$ cat src/rtl/adder_pkg.sv
// Shared types and helpers for the serial add/subtract unit.
// Optional feature macro used by the top: ADDER_SERIAL_OVF_EN.
package adder_pkg;

  // Controller states: waiting for operands, stepping chunks, holding result.
  typedef enum logic [1:0] {
    IDLE = 2'd0,
    RUN  = 2'd1,
    DONE = 2'd2
  } state_t;

  // Number of chunk steps needed for one operation.
  function automatic int adder_nch(input int width, input int chunk);
    return width / chunk;
  endfunction

endpackage

// Elaboration-time guard: CHUNK must be positive and divide WIDTH exactly,
// and WIDTH must be at least 1.
`define ADDER_CHUNK_CHECK(W, C) \
  if ((W) < 1 || (C) < 1 || ((W) % (C)) != 0) begin : g_chunk_check \
    $error("adder_serial: CHUNK must divide WIDTH exactly"); \
  end

$ cat src/rtl/chunk_adder.sv
// Combinational CHUNK-bit ripple full adder. Also reports the carry into
// the most significant bit so the caller can derive signed overflow.
module chunk_adder #(
  parameter int CHUNK = 2
) (
  input  logic [CHUNK-1:0] x,
  input  logic [CHUNK-1:0] y,
  input  logic             cin,
  output logic [CHUNK-1:0] s,
  output logic             cout,
  output logic             cmsb
);

  // Ripple the carry bit by bit, snapshotting it just before the top bit.
  always_comb begin
    logic c;
    s    = '0;
    cmsb = 1'b0;
    c    = cin;
    for (int i = 0; i < CHUNK; i++) begin
      if (i == CHUNK - 1) cmsb = c;
      s[i] = x[i] ^ y[i] ^ c;
      c    = (x[i] & y[i]) | (c & (x[i] ^ y[i]));
    end
    cout = c;
  end

endmodule

$ cat src/rtl/adder_serial.sv
// Multi-cycle add/subtract unit: processes CHUNK bits per clock, LSB chunk
// first, carrying between chunks in a register. valid/ready on both sides.
// Optional signed-overflow output enabled by macro ADDER_SERIAL_OVF_EN.
//
// Handshake: a transfer happens on a rising edge where valid and ready are
// both high. in_ready is high only in IDLE, out_valid only in DONE; both are
// forced low while rst is high. Inputs are sampled once at acceptance.
module adder_serial
  import adder_pkg::*;
#(
  parameter int WIDTH = 8,
  parameter int CHUNK = 2
) (
  input  logic             clk,
  input  logic             rst,
  input  logic             in_valid,
  output logic             in_ready,
  input  logic [WIDTH-1:0] a,
  input  logic [WIDTH-1:0] b,
  input  logic             sub,
  output logic             out_valid,
  input  logic             out_ready,
  output logic [WIDTH:0]   result
`ifdef ADDER_SERIAL_OVF_EN
  ,
  output logic             ovf
`endif
);

  localparam int NCH = adder_nch(WIDTH, CHUNK);
  localparam int IW  = (NCH > 1) ? $clog2(NCH) : 1;
  localparam logic [IW-1:0] LAST = IW'(NCH - 1);

  `ADDER_CHUNK_CHECK(WIDTH, CHUNK)

  // Current controller state, also visible hierarchically for debug.
  state_t           state;
  state_t           state_n;
  logic [IW-1:0]    idx;
  logic             carry;
  logic             sub_q;
  logic [WIDTH-1:0] a_q;
  logic [WIDTH-1:0] b_q;
  logic [WIDTH-1:0] sum_q;
  logic [CHUNK-1:0] x;
  logic [CHUNK-1:0] y;
  logic [CHUNK-1:0] s;
  logic             cout;
  logic             last;
  int               base;
`ifdef ADDER_SERIAL_OVF_EN
  logic             cmsb;
  logic             ovf_q;
`else
  logic             cmsb_unused;
`endif

  assign base = int'(idx) * CHUNK;
  assign x    = a_q[base +: CHUNK];
  assign y    = b_q[base +: CHUNK];
  assign last = (idx == LAST);

  chunk_adder #(.CHUNK(CHUNK)) u_chunk (
    .x    (x),
    .y    (y),
    .cin  (carry),
    .s    (s),
    .cout (cout),
`ifdef ADDER_SERIAL_OVF_EN
    .cmsb (cmsb)
`else
    .cmsb (cmsb_unused)
`endif
  );

  // State register.
  always_ff @(posedge clk) begin
    if (rst) state <= IDLE;
    else     state <= state_n;
  end

  // Next-state logic and handshake outputs.
  always_comb begin
    state_n   = state;
    in_ready  = 1'b0;
    out_valid = 1'b0;
    case (state)
      IDLE: begin
        in_ready = !rst;
        if (in_valid) state_n = RUN;
      end
      RUN: begin
        if (last) state_n = DONE;
      end
      DONE: begin
        out_valid = !rst;
        if (out_ready) state_n = IDLE;
      end
      default: state_n = IDLE;
    endcase
  end

  // Datapath: capture operands on acceptance, then add one chunk per cycle.
  always_ff @(posedge clk) begin
    if (rst) begin
      idx   <= '0;
      carry <= 1'b0;
      sub_q <= 1'b0;
      a_q   <= '0;
      b_q   <= '0;
      sum_q <= '0;
    end else begin
      case (state)
        IDLE: begin
          if (in_valid) begin
            a_q   <= a;
            b_q   <= sub ? ~b : b;
            sub_q <= sub;
            carry <= sub;
            idx   <= '0;
          end
        end
        RUN: begin
          sum_q[base +: CHUNK] <= s;
          carry                <= cout;
          idx                  <= idx + 1'b1;
        end
        default: ;
      endcase
    end
  end

  // For subtraction the top bit reports borrow, the inverse of carry-out.
  assign result = {sub_q ^ carry, sum_q};

`ifdef ADDER_SERIAL_OVF_EN
  // Signed overflow captured from the final chunk's MSB carries.
  always_ff @(posedge clk) begin
    if (rst)                        ovf_q <= 1'b0;
    else if (state == RUN && last)  ovf_q <= cmsb ^ cout;
  end

  assign ovf = (state == DONE) && !rst && ovf_q;
`endif

endmodule

$ cat config.mk
export PLATFORM = ihp-sg13g2
export DESIGN_NAME = adder_serial
export DESIGN_NICKNAME = d
export VERILOG_FILES = /design/src/rtl/adder_pkg.sv /design/src/rtl/chunk_adder.sv /design/src/rtl/adder_serial.sv
export SDC_FILE = /design/constraint.sdc
export NUM_CORES = 1
export LEC_CHECK = 0
export ABC_AREA = 1
export BUFFER_PORTS_ARGS = -buffer_cell sg13g2_buf_4
export CAP_MARGIN = 20
export CORE_MARGIN = 20
export CORE_UTILIZATION = 35
export CTS_CLUSTER_SIZE = 5
export DETAILED_ROUTE_END_ITERATION = 7
export HOLD_SLACK_MARGIN = 0.1
export SETUP_SLACK_MARGIN = 0.4
export SLEW_MARGIN = 20
export SYNTH_ARGS = -nofsm -noshare
export SYNTH_HDL_FRONTEND = slang
export SYNTH_HIERARCHICAL = 1
export SYNTH_SLANG_ARGS = --single-unit
$ cat constraint.sdc
create_clock -name clk -period 1.08 [get_ports clk]
set_input_delay 0.162 -clock clk [delete_from_list [all_inputs] [get_ports clk]]
set_output_delay 0.162 -clock clk [all_outputs]
set_load 0.02 [all_outputs]
==> impl_metrics.toml, run 1 <==
[job]
maxCapViolations = 0

[sta]
whs_ps = 147.0
period_needed_ps = 1224
period_share_pct = 113.3
fin_skew_ps = 9.647
hold_viol = 0
worstMarginPinSlew_ps = 264.2
setup_viol = 9
max_freq_mhz = 817.0
setup_slack_ps = -144.0
slew_headroom_pct = 89.46
drv_fanout = 0
rsz0062_at_grt = "yes"
slew_viol_final = 0

[setup_path]
worst_path_largest_cell_delay_ps = 220
slowest_stage = "dfrbpq_2"
criticalPathCategory = "reg -> reg"
cp.required_ps = 1190
critPathCaptureType = "flop"
cp-start-kind = "flop"
path_max_fanout = 5
crit_path_cell_trace = "inv_2, nor2_2, nand2_2, nand4_1, nor2_2, o21ai_1, nand2_1, nand2_2, inv_4, nand2_1, nand2_1, nor2_1"
critPathMostFrequentCell = "nand2_1"
arrival_ps = 1340

[synthesis]
synth_area_mm2 = 0.003130
synth-simple-area-share_pct = 35.02
synth_warnings = 4
synthTopCellsByArea = "dfrbpq_1 (47%), nand2_1 (14%), nor2_1 (10%)"
syn_area_per_cell_um2 = 14.42
synthMuxAreaShare_pct = 0
synth_top_cells_by_count = "nand2_1 (61), nor2_1 (43), dfrbpq_1 (30)"
synth_comb_area_leader = "simple AND/OR/NAND/NOR gates"
synth_compound_area_share_pct = 6.548
synth_flop_cell = "dfrbpq_1"
synth_most_common_cell = "nand2_1"
synth_area_leader_cell = "dfrbpq_1"
ys_seq_area_share_pct = 46.96
yosys_register_bits = 30
synth_top_area_share_pct = 46.96
yosysUniqueCellTypes = 22
synth_xor_area_share_pct = 5.102
syn_inst = 217

[placed_design]
port_buffers = 31
gp_congestion = 0.4916
place_ws_ps = -83.69
dp.cells = 288
dp_hpwl_mm = 4.426

[drt]
route.vias.total = 1571
drt_wl_total_mm = 6.439
drcViolationCount = 0
avgRoutedWirePerCell_um = 19.28
drt-pass1-iter-count = 4
drtIter0Drc = 108
ant_nets = 0
viasPerCell = 4.704

[clock_tree]
cts_sinks = 30
ctsRootBufferMaster = "buf_4"
clk_latency_ps = 230
cts_tree = "done"
htree_levels = 3
clk_pin_slew_worst_paths_ps = 40
clockBufferDepth = 2
numCtsBuffers = 9

[pwr]
p_per_area_mw_per_mm2 = 578.5
ir_drop_mv = 6.448
power_leakage_uw = 0.2639

[final_layout]
regArea_mm2 = 0.001495
final_cells = 334
antenna_cells = 0
final_util_pct = 57.29
area_growth_syn_to_layout_pct = 56.23
multi_input_area_mm2 = 0.001696
fin_nets = 350
fillCellCount = 488
drive_gt1_share_pct = 50.90

[die]
fp.coreArea_mm2 = 0.008535
rows = 24
die_y_um = 134.6
start_util_pct = 36.67
boundaryPins = 32
nWellTaps = 0
fp.dieArea_mm2 = 0.01811
die_x_um = 134.6

[outcome]
status = "finished with violations"
failed_checks = "negative setup slack"

[grt]
antenna_found_initial = 0
grt_pass1_wl_mm = 9.640
grt_usage_pct = 4.974
grt-ovfl-total = 0
metal2_usage_pct = 13.48
use_metal3_pct = 7.082
grt_max_degree = 9
grt_pass1_vias = 1641
grt_util_metal4_pct = 0.1850
busiest_layer = "Metal2"

[hold_path]
hp-class = "in -> reg"
## placed cells by master (no fill, tap or decap), drive strengths merged
cell type,Yosys,final
nand4,3,3
nand2,77,77
tiehi,1,30
a21oi,14,14
nor2,47,47
o21ai,2,2
a22oi,2,2
dlygate4sd3,0,9
xnor2,9,9
buf,6,83
dfrbpq,30,30
xor2,2,2
nand3,3,3
nand3b,1,1
inv,16,18
nor3,4,4
## flip-flops by register name (all words and copies together), names as in the netlist
| signal | count |
|---|---|
| carry | 1 |
| sum_q | 8 |
| sub_q | 1 |
| a_q | 8 |
| state | 2 |
| b_q | 8 |
| idx | 2 |
## metrics by stage
step | power (µW) | area, µm² | setup TNS (ps)
2_1_floorplan | 1875 | 3400 | 0
3_3_place_gp | 1992 | 3894 | -356.7
3_5_place_dp | 2001 | 3894 | -512.3
4_1_cts | 2762 | 4581 | -581.4
5_1_grt | 2945 | 4890 | -1931
6_report | 2829 | 4890 | -1168
## critical path: cells and delay by family (launching register included)
family / cells / cell delay (ps)
AOI/OAI and AO/OA: 1 / 110
and+or+nand+nor: 9 / 710
buffers and inverters: 2 / 80
DFF: 1 / 220
## power by group
group / switching, µW / total, µW / internal, µW
Sequential: 37.8 / 1630 / 1590
Clock: 303 / 664 / 362
Combinational: 262 / 532 / 270
Total: 602 / 2830 / 2230
## cells by family (layout without fill, tap and decap cells)
kind of cell,Yosys count,in the layout
AOI/OAI and AO/OA,18,18
xor gates and xnor gates,11,11
buffers and inverters,22,110
DFF,30,30
other,1,30
and+or+nand+nor,135,135
## path summary, 6_finish.rpt
path                  from  endpoint  slack [ps]  cells past startpoint
setup / recovery    idx[0]  sum_q[5]        -140                     12
setup reg to reg    idx[0]  sum_q[5]        -140                     12
hold reg to reg     b_q[0]    b_q[0]         310                      2
hold / removal    in_valid  state[0]         150                      3
## area by class of cell
class | instances | area share, %
Inverter | 16 | 2.375
Clock inverter | 2 | 0.2226
Tie cell | 30 | 4.453
Timing Repair Buffer | 78 | 24.27
Sequential cell | 30 | 30.58
Multi-Input combinational cell | 164 | 34.69
Clock buffer | 14 | 3.414
## repair_timing
| action | 4_1_cts | 5_1_grt |
|---|---|---|
| endpoints found under the setup margin | 41 | 41 |
| pin swaps | 16 | 24 |
| resized for setup | 46 | 52 |
| setup buffers | 17 | 4 |
| endpoints found under the hold margin | 9 | 1 |
| hold buffers | 8 | 1 |
| cloned | 0 | 0 |
## metal layers
metal   share of wire [%]  wire [µm]  vias up
Metal4                1.3         84        0
Metal3                 38       2424       20
Metal5                  0          0        -
Metal1                  -          -      902
Metal2                 61       3931      649
(Power assumes the default switching activity.)
==> inputs of run 2 (changes only) <==
==> constraint.sdc (replaced) <==
create_clock -name clk -period 1.08 [get_ports clk]
set_input_delay 0.216 -clock clk [delete_from_list [all_inputs] [get_ports clk]]
set_output_delay 0.216 -clock clk [all_outputs]
set_load 0.02 [all_outputs]
==> impl_metrics.toml, run 2 (synthesis results as in run 1) <==
[setup_path]
rr_worst_depth = 13
path_max_fanout = 5
crit_path_cell_trace = "inv_2, nor2_2, buf_2, nand2_2, nand4_1, xor2_1, inv_1, nand2_1, nand2_1, inv_2, nand2_1, nand2_1, nor2_1"
criticalPathCategory = "reg -> reg"
arrival_ps = 1330
worst_path_largest_cell_delay_ps = 230
ff2ff_setup_slack_ps = -140
critPathCaptureType = "flop"
slowest_stage = "dfrbpq_2"
crit_family = "simple AND/OR/NAND/NOR gates"
cp-start-kind = "flop"
critPathMostFrequentCell = "nand2_1"
r2r_end = "sum_q[3]"
cp.required_ps = 1190
rr_startpoint = "idx[1]"
cp_num_buf_inv = 4

[grt]
grt_pass1_vias = 1678
grt-ovfl-total = 0
grt_max_degree = 9
antenna_found_initial = 0
grt_pass1_wl_mm = 9.799
grt_usage_pct = 4.940

[pwr]
p_per_area_mw_per_mm2 = 591.4
ir_drop_mv = 5.002
seq_power_share_pct = 59.2
power.switching_uw = 560.6
p_clk_share_pct = 23.4
power_leakage_uw = 0.2714
combPwrFrac_pct = 17.4
p_int_uw = 2191
power.total_uw = 2752
swShare_pct = 20.37

[placed_design]
gp_congestion = 0.4899
dp_hpwl_mm = 4.405
postPlaceCellArea_mm2 = 0.003937
port_buffers = 31

[die]
fp.dieArea_mm2 = 0.01811
nWellTaps = 0
die_x_um = 134.6
die_y_um = 134.6
start_util_pct = 36.67
rows = 24
boundaryPins = 32
fp.coreArea_mm2 = 0.008535

[hold_path]
min_path_cells = 3
hp-class = "in -> reg"
min_from = "a[2]"
holdPathEnd = "a_q[2]"

[final_layout]
drive_gt1_share_pct = 47.27
layout_commonest_cell = "nand2_2"
final_area_mm2 = 0.004654
multi_input_area_mm2 = 0.001637
fin_nets = 346
area_growth_syn_to_layout_pct = 48.70
fillCellCount = 501
regArea_mm2 = 0.001495
reg_top3 = "a_q: 8 flops, b_q: 8 flops, sum_q: 8 flops"
final_cell_mix = "nand2_2 (40), nand2_1 (37), buf_4 (33), buf_1 (33), tiehi (30)"
final_util_pct = 54.53
antenna_cells = 0

[clock_tree]
cts_tree = "done"
cts_sinks = 30
htree_levels = 3
clockBufferDepth = 2
ctsRootBufferMaster = "buf_4"
clk_latency_ps = 230
clk_pin_slew_worst_paths_ps = 40
numCtsBuffers = 9

[job]
maxCapViolations = 0

[drt]
drt-pass1-iter-count = 4
ant_nets = 0
avgRoutedWirePerCell_um = 18.36
drtIter0Drc = 58
route.vias.total = 1562
viasPerCell = 4.733
drcViolationCount = 0
drt_wl_total_mm = 6.059

[sta]
slew_viol_final = 0
max_freq_mhz = 822.0
setup_slack_ps = -136.6
worstMarginPinSlew_ps = 240.3
hold_viol = 0
rsz0062_at_grt = "yes"
slew_headroom_pct = 90.42
setup_viol = 9
period_share_pct = 112.6
period_needed_ps = 1217
fin_skew_ps = 6.326
drv_fanout = 0

[outcome]
failed_checks = "negative setup slack"
status = "finished with violations"
==> run 2: cell types whose count changed in the layout (fill, tap and decap cells not counted), sizes merged <==
cell	before	now
buf	83	88
dlygate4sd3	9	0
==> run 2: repair_timing <==
item                                    in CTS  in global routing
resized for setup                           51                 20
setup buffers                               19                  7
hold buffers                                 0                  0
endpoints found under the setup margin      41                 41
pin swaps                                   22                 17
==> run 2: worst max path at each step <==
| stage | startpoint | endpoint | slack (ps) | cells past startpoint |
|---|---|---|---|---|
| after global placement | idx[1] | sum_q[3] | -70 | 13 |
| after detailed placement | idx[1] | sum_q[1] | -100 | 13 |
| after floorplan | idx[0] | sum_q[4] | 50 | 12 |
| after CTS | idx[1] | sum_q[1] | -110 | 12 |
| final | idx[1] | sum_q[3] | -140 | 13 |
| after global routing | idx[0] | sum_q[3] | -200 | 12 |
==> run 2: worst min-delay path, stage by stage <==
cell     delay (ps)
buf_4            60
nand2_2          30
a21oi_2          40
==> run 2: cell type report <==
type / count / share of cell area (%)
multi-input cells: 164 / 35.17
flip-flops and latches: 30 / 32.12
repair buffers: 74 / 21.44
tie cells: 30 / 4.678
clock buffers: 14 / 3.587
inverters: 16 / 2.768
clock inverters: 2 / 0.2339
==> run 2: routing by layer <==
metal	track usage [%]	vias up	wire (µm)
Metal5	0	-	0
Metal4	0	0	117
Metal3	7.479	26	2538
Metal2	12.98	652	3402
Metal1	-	884	-
==> run 2: power by group through the flow <==
stage	Clock [µW]	Sequential (µW)	Combinational, µW
2_1_floorplan	0	1640	240
3_3_place_gp	0	1640	364
3_5_place_dp	0	1640	369
4_1_cts	668	1630	455
5_1_grt	717	1630	521
6_report	645	1630	478
==> run 2: stage by stage <==
step	cells	hold WS, ps	setup WS (ps)	TNS, ps
finish	330	154.1	-136.6	-864.9
floorplan	246	268.7	50.22	0
global placement	288	286.5	-65.28	-496.9
CTS	323	143.4	-109.3	-857.5
detailed placement	288	292.0	-97.37	-701.3
global route	330	133.1	-204.6	-1617
